<file path="config.mk">
export PLATFORM = asap7
export DESIGN_NAME = mmio_player_hub
export DESIGN_NICKNAME = d
export VERILOG_FILES = /design/src/rtl/mmio_hub_pkg.sv /design/src/rtl/button_debouncer.sv /design/src/rtl/mmio_player_hub.sv
export SDC_FILE = /design/constraint.sdc
export NUM_CORES = 1
export LEC_CHECK = 0
export BUFFER_PORTS_ARGS = -buffer_cell BUFx2_ASAP7_75t_R
export CELL_PAD_IN_SITES_DETAIL_PLACEMENT = 1
export CELL_PAD_IN_SITES_GLOBAL_PLACEMENT = 2
export CORE_MARGIN = 1
export CORE_UTILIZATION = 42
export CORNER = BC
export CTS_BUF_LIST = BUFx8_ASAP7_75t_R
export CTS_CLUSTER_SIZE = 25
export DETAILED_ROUTE_END_ITERATION = 8
export GPL_TIMING_DRIVEN = 0
export PLACE_DENSITY = 0.85
export SETUP_SLACK_MARGIN = 10.0
export SYNTH_ARGS = -nofsm -noshare
export SYNTH_HDL_FRONTEND = slang
export SYNTH_SLANG_ARGS = --single-unit
</file>
<file path="constraint.sdc">
# times in ps, capacitances in fF
create_clock -name clock -period 360 [get_ports clock]
set_clock_uncertainty 20 [all_clocks]
set_input_delay 18 -clock clock [delete_from_list [all_inputs] [get_ports clock]]
set_output_delay 18 -clock clock [all_outputs]
set_load 5 [all_outputs]
</file>
<file path="src/rtl/mmio_hub_pkg.sv">
`default_nettype none
// ============================================================================
// Package  : mmio_hub_pkg
// Desc     : Register-window constants and helpers shared by the MMIO
//            player hub and its button debouncer.
// Revision : 1.0 - initial release
// ============================================================================
package mmio_hub_pkg;

    // Size of the hub window in dmem words
    localparam int WINDOW_WORDS = 512;

    // Word offsets inside the hub window
    localparam logic [8:0] OFF_STATE  = 9'h000;
    localparam logic [8:0] OFF_BTN    = 9'h100;
    localparam logic [8:0] OFF_COMMIT = 9'h180;
    localparam logic [8:0] OFF_FRAME  = 9'h181;
    localparam logic [8:0] OFF_GPIO   = 9'h182;

    // Button status word: sticky press edges in the upper half, level below
    function automatic logic [31:0] pack_btn(input logic [15:0] level,
                                             input logic [15:0] edges);
        return {edges, level};
    endfunction

endpackage : mmio_hub_pkg
`default_nettype wire

</file>
<file path="src/rtl/button_debouncer.sv">
`default_nettype none
// ============================================================================
// Module   : button_debouncer
// Desc     : Per-bit 2-flop synchroniser, stability counter, debounced level
//            and sticky rising-edge flags with write-one-to-clear.
// Revision : 1.0 - initial release
// ============================================================================
module button_debouncer #(
    parameter int BTN_W        = 8,
    parameter int DEBOUNCE_CYC = 50000
) (
    input  logic             clock,
    input  logic             reset,
    input  logic [BTN_W-1:0] btn_raw,
    input  logic [BTN_W-1:0] clr,
    output logic [BTN_W-1:0] level,
    output logic [BTN_W-1:0] edges
);

    // Counter only needs to reach DEBOUNCE_CYC-1; the accepting cycle clears it
    localparam int                 c_CNT_W    = $clog2(DEBOUNCE_CYC);
    localparam logic [c_CNT_W-1:0] c_CNT_LAST = c_CNT_W'(DEBOUNCE_CYC - 1);

    logic [BTN_W-1:0]   r_meta;
    logic [BTN_W-1:0]   r_sync;
    logic [BTN_W-1:0]   r_level;
    logic [BTN_W-1:0]   r_edges;
    logic [c_CNT_W-1:0] r_cnt [BTN_W];
    logic [BTN_W-1:0]   w_expire;

    // A bit is accepted on the cycle its sync value has differed DEBOUNCE_CYC times
    always_comb begin
        w_expire = '0;
        for (int b = 0; b < BTN_W; b++) begin
            w_expire[b] = (r_sync[b] != r_level[b]) && (r_cnt[b] == c_CNT_LAST);
        end
    end

    // Synchroniser, stability counters, level toggle and sticky edges
    always_ff @(posedge clock) begin
        if (reset) begin
            r_meta  <= '0;
            r_sync  <= '0;
            r_level <= '0;
            r_edges <= '0;
            for (int b = 0; b < BTN_W; b++) begin
                r_cnt[b] <= '0;
            end
        end else begin
            r_meta  <= btn_raw;
            r_sync  <= r_meta;
            r_level <= r_level ^ w_expire;
            // A new press beats a same-cycle clear
            r_edges <= (r_edges & ~clr) | (w_expire & r_sync);
            for (int b = 0; b < BTN_W; b++) begin
                if ((r_sync[b] == r_level[b]) || w_expire[b]) begin
                    r_cnt[b] <= '0;
                end else begin
                    r_cnt[b] <= r_cnt[b] + 1'b1;
                end
            end
        end
    end

    assign level = r_level;
    assign edges = r_edges;

endmodule : button_debouncer
`default_nettype wire

</file>
<file path="src/rtl/mmio_player_hub.sv">
`default_nettype none
// ============================================================================
// Module   : mmio_player_hub
// Desc     : Memory-mapped hub for N players: debounced buttons, shadow/front
//            sprite-state banks swapped at vsync, frame counter, gpio output.
// Revision : 1.0 - initial release
// ============================================================================
module mmio_player_hub
    import mmio_hub_pkg::*;
#(
    parameter int                NUM_PLAYERS  = 2,
    parameter int                STATE_WORDS  = 4,
    parameter int                BTN_W        = 8,
    parameter int                GPIO_W       = 36,
    parameter int                GPIO_OUT_W   = 3,
    parameter int                DEBOUNCE_CYC = 50000,
    parameter int                ADDR_W       = 13,
    parameter logic [ADDR_W-1:0] IO_BASE      = 13'h1000
) (
    input  logic                                   clock,
    input  logic                                   reset,
    input  logic [ADDR_W-1:0]                      address,
    input  logic [31:0]                            data_in,
    input  logic                                   wren,
    output logic [31:0]                            data_out,
    output logic                                   hit,
    input  logic [GPIO_W-1:0]                      gpio,
    input  logic                                   vsync_n,
    output logic [GPIO_OUT_W-1:0]                  gpioOutput,
    output logic [NUM_PLAYERS*STATE_WORDS*32-1:0]  vga_state
);

    localparam int c_BANK_WORDS = NUM_PLAYERS * STATE_WORDS;

    // ------------------------------------------------------------------
    // Address decode
    // ------------------------------------------------------------------
    logic [31:0] w_addr_ext;
    logic [31:0] w_off_full;
    logic        w_in_win;
    logic [8:0]  w_off;
    logic        w_wr;

    assign w_addr_ext = 32'(address);
    assign w_off_full = w_addr_ext - 32'(IO_BASE);
    assign w_in_win   = (w_addr_ext >= 32'(IO_BASE)) && (w_off_full < 32'(WINDOW_WORDS));
    assign w_off      = w_off_full[8:0];
    assign w_wr       = wren && w_in_win;

    // ------------------------------------------------------------------
    // Registers
    // ------------------------------------------------------------------
    logic [31:0]           r_shadow [c_BANK_WORDS];
    logic [31:0]           r_front  [c_BANK_WORDS];
    logic                  r_commit_pending;
    logic [31:0]           r_frame_cnt;
    logic [GPIO_OUT_W-1:0] r_gpio_out;
    logic [31:0]           r_data_out;
    logic                  r_hit;
    logic                  r_vs_meta;
    logic                  r_vs_sync;
    logic                  r_vs_prev;
    logic                  w_vs_pulse;
    logic [31:0]           w_rdata;

    // Only the player slices of gpio feed debouncers; the rest is spare
    logic w_unused_gpio;
    assign w_unused_gpio = ^gpio;

    // ------------------------------------------------------------------
    // Per-player button debouncers
    // ------------------------------------------------------------------
    logic [BTN_W-1:0] w_level    [NUM_PLAYERS];
    logic [BTN_W-1:0] w_edges    [NUM_PLAYERS];
    logic [BTN_W-1:0] w_clr      [NUM_PLAYERS];
    logic [31:0]      w_btn_word [NUM_PLAYERS];

    for (genvar p = 0; p < NUM_PLAYERS; p++) begin : g_player
        assign w_clr[p] = (w_wr && (w_off == OFF_BTN + 9'(p))) ? data_in[16 +: BTN_W] : '0;

        button_debouncer #(
            .BTN_W        (BTN_W),
            .DEBOUNCE_CYC (DEBOUNCE_CYC)
        ) u_debouncer (
            .clock   (clock),
            .reset   (reset),
            .btn_raw (gpio[p*BTN_W +: BTN_W]),
            .clr     (w_clr[p]),
            .level   (w_level[p]),
            .edges   (w_edges[p])
        );

        assign w_btn_word[p] = pack_btn(16'(w_level[p]), 16'(w_edges[p]));
    end

    // ------------------------------------------------------------------
    // vsync synchroniser and falling-edge pulse
    // ------------------------------------------------------------------
    // Two flops for metastability, a third to detect the falling edge
    always_ff @(posedge clock) begin
        if (reset) begin
            r_vs_meta <= 1'b0;
            r_vs_sync <= 1'b0;
            r_vs_prev <= 1'b0;
        end else begin
            r_vs_meta <= vsync_n;
            r_vs_sync <= r_vs_meta;
            r_vs_prev <= r_vs_sync;
        end
    end

    assign w_vs_pulse = r_vs_prev && !r_vs_sync;

    // ------------------------------------------------------------------
    // Shadow / front banks
    // ------------------------------------------------------------------
    // Front copies the pre-write shadow so a write in the swap cycle waits a frame
    always_ff @(posedge clock) begin
        if (reset) begin
            for (int i = 0; i < c_BANK_WORDS; i++) begin
                r_shadow[i] <= '0;
                r_front[i]  <= '0;
            end
        end else begin
            for (int i = 0; i < c_BANK_WORDS; i++) begin
                if (w_vs_pulse && r_commit_pending) begin
                    r_front[i] <= r_shadow[i];
                end
                if (w_wr && (w_off == OFF_STATE + 9'(i))) begin
                    r_shadow[i] <= data_in;
                end
            end
        end
    end

    // ------------------------------------------------------------------
    // Commit flag, frame counter, gpio output
    // ------------------------------------------------------------------
    // A commit request landing in the swap cycle survives to the next frame
    always_ff @(posedge clock) begin
        if (reset) begin
            r_commit_pending <= 1'b0;
            r_frame_cnt      <= '0;
            r_gpio_out       <= '0;
        end else begin
            if (w_wr && (w_off == OFF_COMMIT) && data_in[0]) begin
                r_commit_pending <= 1'b1;
            end else if (w_vs_pulse) begin
                r_commit_pending <= 1'b0;
            end
            if (w_vs_pulse) begin
                r_frame_cnt <= r_frame_cnt + 32'd1;
            end
            if (w_wr && (w_off == OFF_GPIO)) begin
                r_gpio_out <= data_in[GPIO_OUT_W-1:0];
            end
        end
    end

    // ------------------------------------------------------------------
    // Read mux
    // ------------------------------------------------------------------
    // Combinational select of the addressed word; unmapped offsets read 0
    always_comb begin
        w_rdata = '0;
        for (int i = 0; i < c_BANK_WORDS; i++) begin
            if (w_off == OFF_STATE + 9'(i)) begin
                w_rdata = r_shadow[i];
            end
        end
        for (int p = 0; p < NUM_PLAYERS; p++) begin
            if (w_off == OFF_BTN + 9'(p)) begin
                w_rdata = w_btn_word[p];
            end
        end
        if (w_off == OFF_COMMIT) begin
            w_rdata = {31'b0, r_commit_pending};
        end
        if (w_off == OFF_FRAME) begin
            w_rdata = r_frame_cnt;
        end
        if (w_off == OFF_GPIO) begin
            w_rdata = 32'(r_gpio_out);
        end
    end

    // Registered read data and hit, one cycle behind the address
    always_ff @(posedge clock) begin
        if (reset) begin
            r_data_out <= '0;
            r_hit      <= 1'b0;
        end else begin
            r_data_out <= w_in_win ? w_rdata : '0;
            r_hit      <= w_in_win;
        end
    end

    // ------------------------------------------------------------------
    // Outputs
    // ------------------------------------------------------------------
    for (genvar i = 0; i < c_BANK_WORDS; i++) begin : g_front
        assign vga_state[i*32 +: 32] = r_front[i];
    end

    assign data_out   = r_data_out;
    assign hit        = r_hit;
    assign gpioOutput = r_gpio_out;

endmodule : mmio_player_hub
`default_nettype wire
</file>
==> impl_metrics.xml, run 1 <==
<?xml version="1.0" encoding="UTF-8"?>
<metrics>
  <group name="worst_setup_path">
    <metric name="timing_worst_setup_path_type" unit="">flip-flop to flip-flop</metric>
    <metric name="critical_path.startpoint_type" unit="">flip-flop</metric>
    <metric name="worstRegToRegCells" unit="">7</metric>
    <metric name="critPathArrivalTime" unit="ps">360</metric>
    <metric name="crit-reg2reg-launch" unit="">r_frame_cnt[3]$_SDFFE_PP0P_</metric>
    <metric name="worst-endpoint-required" unit="ps">409</metric>
    <metric name="cp_max_fo" unit="">10</metric>
    <metric name="worst_setup_path_end_kind" unit="">flip-flop</metric>
    <metric name="critical_path.reg2reg.endpoint" unit="">r_frame_cnt[29]$_SDFFE_PP0P_</metric>
    <metric name="reg2reg_slack" unit="ps">49</metric>
    <metric name="startpoint" unit="">r_frame_cnt[3]$_SDFFE_PP0P_</metric>
    <metric name="critPathCapture" unit="">r_frame_cnt[29]$_SDFFE_PP0P_</metric>
  </group>
  <group name="global_routing">
    <metric name="grt_max_degree" unit="">15</metric>
    <metric name="grt_overflow_total" unit="">0</metric>
    <metric name="grtUsageTotal" unit="">0.1276</metric>
    <metric name="wire_length_of_the_first_global_routing_pass" unit="mm">22.43</metric>
    <metric name="first_global_vias" unit="">36050</metric>
  </group>
  <group name="die">
    <metric name="fp.dieArea" unit="mm2">0.001435</metric>
    <metric name="floorplan.rows" unit="">132</metric>
    <metric name="die_width" unit="um">37.88</metric>
    <metric name="core-area" unit="mm2">0.001276</metric>
    <metric name="die-height" unit="um">37.88</metric>
    <metric name="ios" unit="">377</metric>
    <metric name="initial_utilization" unit="">0.4237</metric>
  </group>
  <group name="placement">
    <metric name="numPortBuffers" unit="">343</metric>
    <metric name="finalWeightedCongestion" unit="">0.5962</metric>
    <metric name="dpl.hpwl" unit="mm">11.90</metric>
    <metric name="postPlaceCellArea" unit="um2">575.2</metric>
    <metric name="placedCellCount" unit="">4406</metric>
    <metric name="dpl_worst_slack" unit="ps">29.00</metric>
  </group>
  <group name="cells_and_area">
    <metric name="final_common_cell" unit="">DFFHQNx1</metric>
    <metric name="fill_cells" unit="">8103</metric>
    <metric name="area_growth_synth_to_finish" unit="%">15.97</metric>
    <metric name="post-route-cell-area" unit="um2">626.9</metric>
    <metric name="fin_util" unit="">0.4913</metric>
    <metric name="design.final.nets" unit="">4618</metric>
    <metric name="finish.cell_count_without_fillers" unit="">4942</metric>
    <metric name="mostFrequentLayoutCells" unit="">DFFHQNx1, BUFx2, INVx1</metric>
    <metric name="antenna_cells_inserted" unit="">0</metric>
    <metric name="drive_gt1_frac" unit="">0.3813</metric>
  </group>
  <group name="synthesis">
    <metric name="syn_area" unit="um2">540.6</metric>
    <metric name="ys.warnings.count" unit="">1</metric>
    <metric name="synth-main-ff-cell" unit="">DFFHQNx1</metric>
    <metric name="sequential_cell_area_fraction_in_the_yosys_report" unit="">0.4876</metric>
    <metric name="yosysUniqueCellTypes" unit="">40</metric>
    <metric name="synth.avg_cell_area" unit="um2">0.1449</metric>
    <metric name="synthesis.instances" unit="">3732</metric>
    <metric name="syn-num-nets" unit="">3817</metric>
    <metric name="ys_seq_elements" unit="">904</metric>
    <metric name="synth_async_sr_flop_share" unit="">0</metric>
  </group>
  <group name="cts">
    <metric name="clockRootBuffer" unit="">BUFx8</metric>
    <metric name="post_cts.resized_instances" unit="">0</metric>
    <metric name="cts.sinks" unit="">904</metric>
    <metric name="tritoncts.num_buffers" unit="">104</metric>
    <metric name="ctsLongestPathBuffers" unit="">3</metric>
    <metric name="cts-htree-levels" unit="">3</metric>
    <metric name="cts_tree" unit="">built</metric>
    <metric name="worst_setup_hold_path_clk_slew" unit="ps">12</metric>
    <metric name="insertion_delay" unit="ps">77</metric>
  </group>
  <group name="hold_path">
    <metric name="min_path_cells" unit="">1</metric>
    <metric name="hold_class" unit="">flip-flop to flip-flop</metric>
  </group>
  <group name="routing">
    <metric name="post_route_antenna_net_violation_count" unit="">0</metric>
    <metric name="detail_route.vias_per_cell" unit="">7.920</metric>
    <metric name="post_drt_wl_per_cell" unit="um">3.189</metric>
    <metric name="route.detailed.drc" unit="">0</metric>
    <metric name="num_vias" unit="">39140</metric>
    <metric name="count_of_routing_violations_after_the_opening_detailed_route_iteration" unit="">822</metric>
    <metric name="postRouteWirelength" unit="mm">15.76</metric>
    <metric name="detail_route.first_pass.iterations" unit="">4</metric>
  </group>
  <group name="sta">
    <metric name="final.min_clock_period" unit="ps">311.1</metric>
    <metric name="totalNegativeSetupSlack" unit="ps">0</metric>
    <metric name="fin_hold_ws" unit="ps">6.798</metric>
    <metric name="final_hold_viol_count" unit="">0</metric>
    <metric name="final_setup_margin" unit="ps">48.94</metric>
    <metric name="drv_slew" unit="">0</metric>
    <metric name="setup_viol" unit="">0</metric>
    <metric name="worst_pin_slew" unit="ps">92.99</metric>
    <metric name="fin_crit_sh" unit="">0.8641</metric>
    <metric name="rsz0062_at_grt" unit="">false</metric>
    <metric name="fmaxAchievable" unit="MHz">3215</metric>
    <metric name="max-slew-margin-rel" unit="">0.7094</metric>
  </group>
  <group name="power">
    <metric name="power_density" unit="mW/mm2">11490</metric>
    <metric name="peakVddDrop" unit="mV">4.251</metric>
    <metric name="total_leakage_power" unit="nW">387.9</metric>
    <metric name="total_power" unit="mW">7.204</metric>
  </group>
  <group name="outcome">
    <metric name="status" unit="">completed</metric>
  </group>
  <group name="job">
    <metric name="max_cap_viol_count" unit="">0</metric>
  </group>
</metrics>
[worst max-delay path: stages (launching register included)]
cell and delay (ps):
DFFHQNx1 51, OR4x2 42, OR4x1 36, OR5x2 48
BUFx6f 20, OR4x1 28, OR5x1 36, AO21x2 19
[logic make-up (layout without fill, tap and decap cells)]
family          count (synthesis)  count (layout)  synth area share
compound gates               1091            1091            0.2541
xor+xnor                       92              92           0.02729
buf+inv                       725            1604           0.07352
flops                         904             904            0.4876
simple gates                  920             920            0.1575
[metal layers]
metal	GRT usage	up-vias	wire, um
M1	-	14610	-
M2	0.2982	22020	6084
M3	0.2650	2138	7702
M4	0.03415	366	1548
M5	0.02329	2	422
M6	0	0	3
M7	0	-	0
[how the worst min path moves through the flow]
stage | slack, ps | end | startpoint
2_1_floorplan | 0.2 | g_player[0].u_debouncer.r_meta[0]$_SDFF_PP0_ | gpio[0]
3_3_place_gp | 10 | g_player[0].u_debouncer.r_sync[7]$_SDFF_PP0_ | g_player[0].u_debouncer.r_meta[7]$_SDFF_PP0_
3_5_place_dp | 11 | g_player[0].u_debouncer.r_sync[7]$_SDFF_PP0_ | g_player[0].u_debouncer.r_meta[7]$_SDFF_PP0_
4_1_cts | 0.05 | r_shadow[0][61]$_SDFFCE_PN0P_ | data_in[29]
5_1_grt | 3 | data_out[2]$_SDFF_PP0_ | address[2]
6_report | 7 | g_player[1].u_debouncer.r_sync[2]$_SDFF_PP0_ | g_player[1].u_debouncer.r_meta[2]$_SDFF_PP0_
[power breakdown]
part           switching [mW]  leakage (nW)  total [mW]  internal [mW]
logic                   0.176           217       0.290          0.114
registers             0.00987           149        3.81           3.80
clock network            1.41          21.6        3.10           1.70
[what timing repair did]
| item | CTS | global route |
|---|---|---|
| endpoints found under the hold margin | 325 | 0 |
| hold buffers | 352 | 0 |
| setup buffers | 0 | 0 |
[cell usage after synthesis (2+ instances only)]
cell type | instances | area, um2
AO32x1 | 8 | 0.9331
XOR2x2 | 59 | 9.462
AO21x1 | 47 | 4.112
XNOR2x2 | 33 | 5.293
AOI221x1 | 24 | 4.899
OR4x2 | 4 | 0.4666
AND2x2 | 116 | 10.15
OR3x4 | 3 | 0.3937
OR2x2 | 88 | 7.698
AOI211x1 | 8 | 1.400
AOI21x1 | 31 | 3.616
OA211x2 | 73 | 8.515
OAI21x1 | 256 | 29.86
BUFx4 | 11 | 1.123
AO22x1 | 65 | 8.529
INVx1 | 487 | 21.30
BUFx3 | 16 | 1.400
AND5x1 | 17 | 1.983
NOR2x1 | 54 | 4.724
NOR3x1 | 19 | 3.047
OA22x2 | 26 | 3.791
OA21x2 | 233 | 23.78
NAND2x1 | 147 | 12.86
BUFx5 | 4 | 0.4666
OR5x1 | 34 | 3.966
OA222x2 | 36 | 6.299
OAI22x1 | 256 | 37.32
BUFx6f | 5 | 0.7290
AND3x1 | 194 | 16.97
DFFHQNx1 | 904 | 263.6
AO221x1 | 24 | 3.499
BUFx2 | 202 | 14.73
OR4x1 | 54 | 5.511
AND4x1 | 42 | 4.287
AO31x2 | 2 | 0.4666
OR3x1 | 146 | 12.77
[flip-flops by register name, summed over array words and instances (netlist names)]
register                     count
r_vs_sync                        1
r_vs_prev                        1
r_frame_cnt                     32
g_player.u_debouncer.edges      16
hit                              1
r_vs_meta                        1
g_player.u_debouncer.r_sync     16
data_out                        32
r_shadow                       256
g_player.u_debouncer.r_cnt     256
r_front                        256
g_player.u_debouncer.level      16
r_commit_pending                 1
g_player.u_debouncer.r_meta     16
gpioOutput                       3
[cell type report]
cell class | count | area [um2] | share of cell area
plain buffers | 238 | 18.44 | 0.02942
clock buffers | 133 | 23.27 | 0.03712
clock inverters | 51 | 2.741 | 0.004372
inverters | 487 | 21.30 | 0.03398
multi-input cells | 2103 | 237.2 | 0.3784
flip-flops and latches | 904 | 263.6 | 0.4205
well taps | 331 | 9.652 | 0.01540
repair buffers | 695 | 50.67 | 0.08082
No activity file was read; power rests on OpenSTA's default activity.
==> run 2: changes to the inputs <==
--- a/config.mk
+++ b/config.mk
@@ -15,8 +15,9 @@
 export CTS_CLUSTER_SIZE = 25
 export DETAILED_ROUTE_END_ITERATION = 8
 export GPL_TIMING_DRIVEN = 0
-export PLACE_DENSITY = 0.85
+export PLACE_DENSITY = 0.81
 export SETUP_SLACK_MARGIN = 10.0
+export SKIP_CTS_REPAIR_TIMING = 1
 export SYNTH_ARGS = -nofsm -noshare
 export SYNTH_HDL_FRONTEND = slang
 export SYNTH_SLANG_ARGS = --single-unit
==> run 2 against run 1 <==
Non-clock buffer count fell by 32; worst hold slack got worse by 2.5 ps; power fell by 0.65%; sequential share of layout area rose by 0.20 points; global-route usage fell by 0.44 points; register-to-register slack barely moved; worst setup slack got worse by 1.3 ps; flip-flop and latch count did not move; design area fell by 0.48%; die area did not move; combinational power fell by 2%.
==> impl_metrics.xml, run 2 (synthesis results as in run 1) <==
<?xml version="1.0" encoding="UTF-8"?>
<metrics>
  <group name="outcome">
    <metric name="status" unit="">completed</metric>
  </group>
  <group name="routing">
    <metric name="m3_layer_wire_length_in_the_routed_design" unit="mm">7.803</metric>
    <metric name="route.detailed.drc" unit="">0</metric>
    <metric name="num_vias" unit="">38830</metric>
    <metric name="detail_route.first_pass.iterations" unit="">4</metric>
    <metric name="post_route_antenna_net_violation_count" unit="">0</metric>
    <metric name="m2_length" unit="mm">6.131</metric>
    <metric name="postRouteWirelength" unit="mm">15.60</metric>
    <metric name="wl_m4" unit="mm">1.295</metric>
    <metric name="count_of_routing_violations_after_the_opening_detailed_route_iteration" unit="">821</metric>
    <metric name="post_drt_wl_per_cell" unit="um">3.180</metric>
    <metric name="detail_route.vias_per_cell" unit="">7.917</metric>
  </group>
  <group name="worst_setup_path">
    <metric name="cp_max_fo" unit="">10</metric>
    <metric name="worst-endpoint-required" unit="ps">409</metric>
    <metric name="worst_setup_path_end_kind" unit="">flip-flop</metric>
    <metric name="critical_path.startpoint_type" unit="">flip-flop</metric>
    <metric name="critPathArrivalTime" unit="ps">362</metric>
    <metric name="timing_worst_setup_path_type" unit="">flip-flop to flip-flop</metric>
  </group>
  <group name="die">
    <metric name="fp.dieArea" unit="mm2">0.001435</metric>
    <metric name="floorplan.rows" unit="">132</metric>
    <metric name="core-area" unit="mm2">0.001276</metric>
    <metric name="initial_utilization" unit="">0.4237</metric>
    <metric name="die_width" unit="um">37.88</metric>
    <metric name="ios" unit="">377</metric>
    <metric name="die-height" unit="um">37.88</metric>
  </group>
  <group name="job">
    <metric name="max_cap_viol_count" unit="">0</metric>
  </group>
  <group name="power">
    <metric name="power_switching_share" unit="">0.2222</metric>
    <metric name="power_frac_comb" unit="">0.039</metric>
    <metric name="total_leakage_power" unit="nW">385.9</metric>
    <metric name="power.switching" unit="mW">1.591</metric>
    <metric name="power_density" unit="mW/mm2">11470</metric>
    <metric name="power.clock.fraction" unit="">0.428</metric>
    <metric name="peakVddDrop" unit="mV">3.901</metric>
    <metric name="part_of_the_power_in_registers" unit="">0.532</metric>
    <metric name="cell_internal_pwr" unit="mW">5.566</metric>
  </group>
  <group name="sta">
    <metric name="fmaxAchievable" unit="MHz">3202</metric>
    <metric name="rsz0062_at_grt" unit="">false</metric>
    <metric name="fin_crit_sh" unit="">0.8676</metric>
    <metric name="drv_slew" unit="">0</metric>
    <metric name="worst_pin_slew" unit="ps">100.1</metric>
    <metric name="max-slew-margin-rel" unit="">0.6871</metric>
    <metric name="final.min_clock_period" unit="ps">312.4</metric>
    <metric name="totalNegativeSetupSlack" unit="ps">0</metric>
    <metric name="setup_viol" unit="">0</metric>
    <metric name="final_hold_viol_count" unit="">0</metric>
  </group>
  <group name="global_routing">
    <metric name="grt_overflow_total" unit="">0</metric>
    <metric name="first_global_vias" unit="">33560</metric>
    <metric name="grt_max_degree" unit="">15</metric>
    <metric name="wire_length_of_the_first_global_routing_pass" unit="mm">21.49</metric>
    <metric name="grtUsageTotal" unit="">0.1233</metric>
  </group>
  <group name="cts">
    <metric name="cts-htree-levels" unit="">3</metric>
    <metric name="cts_tree" unit="">built</metric>
    <metric name="insertion_delay" unit="ps">77</metric>
    <metric name="clockRootBuffer" unit="">BUFx8</metric>
    <metric name="ctsLongestPathBuffers" unit="">3</metric>
    <metric name="worst_setup_hold_path_clk_slew" unit="ps">12</metric>
    <metric name="cts.sinks" unit="">904</metric>
    <metric name="tritoncts.num_buffers" unit="">103</metric>
  </group>
  <group name="placement">
    <metric name="numPortBuffers" unit="">343</metric>
    <metric name="placedCellCount" unit="">4406</metric>
    <metric name="dpl.hpwl" unit="mm">11.95</metric>
    <metric name="finalWeightedCongestion" unit="">0.5975</metric>
  </group>
  <group name="cells_and_area">
    <metric name="area_growth_synth_to_finish" unit="%">15.41</metric>
    <metric name="design.final.nets" unit="">4585</metric>
    <metric name="final_common_cell" unit="">DFFHQNx1</metric>
    <metric name="mostFrequentLayoutCells" unit="">DFFHQNx1, BUFx2, INVx1</metric>
    <metric name="finish.cell_count_without_fillers" unit="">4905</metric>
    <metric name="drive_gt1_frac" unit="">0.3767</metric>
    <metric name="biggest_regs" unit="">g_player.u_debouncer.r_cnt (256), r_front (256), r_shadow (256)</metric>
    <metric name="antenna_cells_inserted" unit="">0</metric>
  </group>
  <group name="hold_path">
    <metric name="hold_class" unit="">primary input to flip-flop</metric>
  </group>
</metrics>
-- run 2: cell types whose count changed in the layout (fill, tap and decap cells not counted) --
cell | previous run | this run
BUFx2 | 897 | 865
BUFx8 | 133 | 130
INVx1 | 522 | 520
INVx2 | 7 | 8
INVx4 | 2 | 3
INVx5 | 1 | 0
INVx6 | 2 | 1
-- run 2: final cells by class --
class                      count  area (um2)
sequential                   904       263.6
tap                          331       9.652
multi-input combinational   2103       237.2
timing repair buffer         663       48.33
inverter                     487       21.30
buffer                       238       18.44
fill                        8164       652.1
clock inverter                49       2.581
clock buffer                 130       22.74
-- run 2: power by group through the flow --
stage / registers, mW / logic (mW) / clock network (mW)
global placement: 3.93 / 0.211 / 0
global route: 3.81 / 0.291 / 3.20
finish: 3.81 / 0.283 / 3.07
CTS: 3.81 / 0.212 / 3.07
floorplan: 3.93 / 0.144 / 0
detailed placement: 3.93 / 0.211 / 0
-- run 2: worst max-delay path, cell delays in order, from the launching register on --
cell and delay [ps]:
DFFHQNx1 50, OR4x2 42, OR4x1 36, OR5x2 49, BUFx6f 20, OR4x1 28
OR5x1 36, AO21x2 20
-- run 2: metal layers --
| layer | vias to the layer above | track usage | share of wire |
|---|---|---|---|
| M2 | 22040 | 0.2870 | 0.39 |
| M7 | - | 0 | 0 |
| M3 | 1904 | 0.2576 | 0.50 |
| M6 | 0 | 0 | 0 |
| M5 | 2 | 0.02050 | 0.023 |
| M4 | 345 | 0.03370 | 0.083 |
| M1 | 14540 | - | - |
-- run 2: through the flow --
stage	total power [mW]	hold slack [ps]	setup slack, ps	utilization	area, um2
after global placement	4.139	10.03	23.26	0.4508	575.2
after floorplan	4.070	0.1533	74.92	-	540.6
after global routing	7.296	-0.6277	45.40	0.4890	623.9
final	7.157	4.288	47.65	0.4890	623.9
after detailed placement	4.139	10.36	26.84	0.4508	575.2
after CTS	7.097	-75.58	50.71	0.4707	600.6
-- run 2: final timing paths --
kind | depth (start not counted) | slack [ps] | start | end
min | 6 | 4 | data_in[23] | r_shadow[1][87]$_DFFE_PP_
max | 7 | 48 | r_frame_cnt[3]$_SDFFE_PP0P_ | r_frame_cnt[29]$_SDFFE_PP0P_
min reg2reg | 1 | 6 | g_player[0].u_debouncer.r_meta[2]$_SDFF_PP0_ | g_player[0].u_debouncer.r_sync[2]$_SDFF_PP0_
max reg2reg | 7 | 48 | r_frame_cnt[3]$_SDFFE_PP0P_ | r_frame_cnt[29]$_SDFFE_PP0P_
==> run 3: changes to the inputs <==
--- a/config.mk
+++ b/config.mk
@@ -9,13 +9,13 @@
 export CELL_PAD_IN_SITES_DETAIL_PLACEMENT = 1
 export CELL_PAD_IN_SITES_GLOBAL_PLACEMENT = 2
 export CORE_MARGIN = 1
-export CORE_UTILIZATION = 42
+export CORE_UTILIZATION = 45
 export CORNER = BC
 export CTS_BUF_LIST = BUFx8_ASAP7_75t_R
 export CTS_CLUSTER_SIZE = 25
 export DETAILED_ROUTE_END_ITERATION = 8
 export GPL_TIMING_DRIVEN = 0
-export PLACE_DENSITY = 0.81
+export PLACE_DENSITY = 0.86
 export SETUP_SLACK_MARGIN = 10.0
 export SKIP_CTS_REPAIR_TIMING = 1
 export SYNTH_ARGS = -nofsm -noshare
==> constraint.sdc (replaced) <==
# times in ps, capacitances in fF
create_clock -name clock -period 370 [get_ports clock]
set_clock_uncertainty 20 [all_clocks]
set_input_delay 18.5 -clock clock [delete_from_list [all_inputs] [get_ports clock]]
set_output_delay 18.5 -clock clock [all_outputs]
set_load 5 [all_outputs]
==> run 3 against run 2 <==
Via count decreased by 0.48%; sequential power decreased by 3%; critical path type unchanged; worst hold slack got worse by 1.5 ps; largest power group unchanged; non-clock buffer count increased by 2.
==> impl_metrics.xml, run 3 (synthesis results as in run 1) <==
<?xml version="1.0" encoding="UTF-8"?>
<metrics>
  <group name="outcome">
    <metric name="status" unit="">completed</metric>
  </group>
  <group name="cts">
    <metric name="cts-htree-levels" unit="">3</metric>
    <metric name="cts_tree" unit="">built</metric>
    <metric name="insertion_delay" unit="ps">78</metric>
    <metric name="tritoncts.num_buffers" unit="">102</metric>
    <metric name="clockRootBuffer" unit="">BUFx8</metric>
    <metric name="cts.sinks" unit="">904</metric>
    <metric name="worst_setup_hold_path_clk_slew" unit="ps">13</metric>
    <metric name="ctsLongestPathBuffers" unit="">3</metric>
  </group>
  <group name="die">
    <metric name="initial_utilization" unit="">0.4519</metric>
    <metric name="die-height" unit="um">36.66</metric>
    <metric name="floorplan.rows" unit="">128</metric>
    <metric name="ios" unit="">377</metric>
    <metric name="fp.dieArea" unit="mm2">0.001344</metric>
    <metric name="die_width" unit="um">36.66</metric>
    <metric name="core-area" unit="mm2">0.001196</metric>
  </group>
  <group name="sta">
    <metric name="setup_viol" unit="">0</metric>
    <metric name="final.min_clock_period" unit="ps">309.2</metric>
    <metric name="worst_pin_slew" unit="ps">92.45</metric>
    <metric name="totalNegativeSetupSlack" unit="ps">0</metric>
    <metric name="rsz0062_at_grt" unit="">false</metric>
    <metric name="final_setup_margin" unit="ps">60.81</metric>
    <metric name="fin_crit_sh" unit="">0.8356</metric>
    <metric name="drv_slew" unit="">0</metric>
    <metric name="max-slew-margin-rel" unit="">0.7111</metric>
    <metric name="final_hold_viol_count" unit="">0</metric>
    <metric name="fmaxAchievable" unit="MHz">3234</metric>
  </group>
  <group name="cells_and_area">
    <metric name="fill_cells" unit="">7848</metric>
    <metric name="drive_gt1_frac" unit="">0.3765</metric>
    <metric name="register_area" unit="um2">263.6</metric>
    <metric name="design.final.nets" unit="">4586</metric>
    <metric name="antenna_cells_inserted" unit="">0</metric>
    <metric name="biggest_regs" unit="">g_player.u_debouncer.r_cnt (256), r_front (256), r_shadow (256)</metric>
    <metric name="mostFrequentLayoutCells" unit="">DFFHQNx1, BUFx2, INVx1</metric>
    <metric name="final_common_cell" unit="">DFFHQNx1</metric>
    <metric name="area_growth_synth_to_finish" unit="%">15.29</metric>
    <metric name="multi_input_comb_area" unit="um2">237.2</metric>
  </group>
  <group name="worst_setup_path">
    <metric name="worst-endpoint-required" unit="ps">419</metric>
    <metric name="crit-reg2reg-launch" unit="">r_frame_cnt[3]$_SDFFE_PP0P_</metric>
    <metric name="startpoint" unit="">r_frame_cnt[3]$_SDFFE_PP0P_</metric>
    <metric name="worst_setup_path_end_kind" unit="">flip-flop</metric>
    <metric name="timing_worst_setup_path_type" unit="">flip-flop to flip-flop</metric>
    <metric name="critPathArrivalTime" unit="ps">358</metric>
    <metric name="critical_path.startpoint_type" unit="">flip-flop</metric>
    <metric name="cp_max_fo" unit="">10</metric>
  </group>
  <group name="global_routing">
    <metric name="first_global_vias" unit="">33810</metric>
    <metric name="grt_overflow_total" unit="">0</metric>
    <metric name="wire_length_of_the_first_global_routing_pass" unit="mm">21.27</metric>
    <metric name="grt_max_degree" unit="">15</metric>
    <metric name="grtUsageTotal" unit="">0.1290</metric>
  </group>
  <group name="routing">
    <metric name="post_drt_wl_per_cell" unit="um">3.136</metric>
    <metric name="postRouteWirelength" unit="mm">15.36</metric>
    <metric name="detail_route.first_pass.iterations" unit="">4</metric>
    <metric name="count_of_routing_violations_after_the_opening_detailed_route_iteration" unit="">864</metric>
    <metric name="num_vias" unit="">38650</metric>
    <metric name="post_route_antenna_net_violation_count" unit="">0</metric>
    <metric name="detail_route.vias_per_cell" unit="">7.892</metric>
    <metric name="route.detailed.drc" unit="">0</metric>
  </group>
  <group name="placement">
    <metric name="numPortBuffers" unit="">343</metric>
    <metric name="finalWeightedCongestion" unit="">0.5969</metric>
    <metric name="dpl.hpwl" unit="mm">11.70</metric>
    <metric name="dpl_worst_slack" unit="ps">41.55</metric>
  </group>
  <group name="power">
    <metric name="power_density" unit="mW/mm2">11070</metric>
    <metric name="total_leakage_power" unit="nW">385.5</metric>
    <metric name="peakVddDrop" unit="mV">3.216</metric>
  </group>
  <group name="job">
    <metric name="max_cap_viol_count" unit="">0</metric>
  </group>
  <group name="hold_path">
    <metric name="timing.hold.worst.start" unit="">address[5]</metric>
    <metric name="hold_class" unit="">primary input to flip-flop</metric>
  </group>
</metrics>
-- run 3: area by class of cell --
cell class                 count  area share
buffer                       238     0.02959
inverter                     487     0.03418
clock buffer                 125     0.03509
tap                          321     0.01502
sequential                   904      0.4230
multi-input combinational   2103      0.3807
timing repair buffer         665     0.07779
clock inverter                54    0.004702
-- run 3: worst paths after layout --
path	to	slack, ps	cells past startpoint
worst min register to register	g_player[1].u_debouncer.r_sync[0]$_SDFF_PP0_	8	1
worst max-delay path	r_frame_cnt[29]$_SDFFE_PP0P_	61	7
worst min-delay path	data_out[10]$_SDFF_PP0_	3	5
worst max register to register	r_frame_cnt[29]$_SDFFE_PP0P_	61	7
-- run 3: routing by layer --
metal | share of wire | vias up | global-route usage | wire (um)
M6 | 0.000065 | 0 | 0 | 1
M7 | 0 | - | 0 | 0
M5 | 0.025 | 2 | 0.02260 | 383
M3 | 0.50 | 2021 | 0.2700 | 7693
M2 | 0.38 | 21740 | 0.2953 | 5856
M4 | 0.093 | 344 | 0.03924 | 1421
M1 | - | 14540 | - | -
-- run 3: worst max-delay path, stage by stage, from the launching register on --
cell      delay [ps]
DFFHQNx1          50
OR4x2             42
OR4x1             35
OR5x2             48
BUFx6f            20
OR4x1             29
OR5x1             36
AO21x2            19
-- run 3: report_power, final --
| group | switching [mW] | total (mW) | internal [mW] |
|---|---|---|---|
| logic | 0.169 | 0.275 | 0.105 |
| registers | 0.00907 | 3.71 | 3.70 |
| clock network | 1.36 | 2.92 | 1.56 |
-- run 3: per-stage QoR --
step	hold WS, ps	cells	total power [mW]	area [um2]	util
after floorplan	0.6533	3732	3.960	540.6	-
after global placement	10.16	4396	4.026	574.9	0.4806
after detailed placement	10.34	4396	4.026	574.9	0.4806
after CTS	-74.69	4575	6.841	599.7	0.5014
after global routing	1.068	4897	7.040	623.2	0.5210
final	2.832	4897	6.901	623.2	0.5210
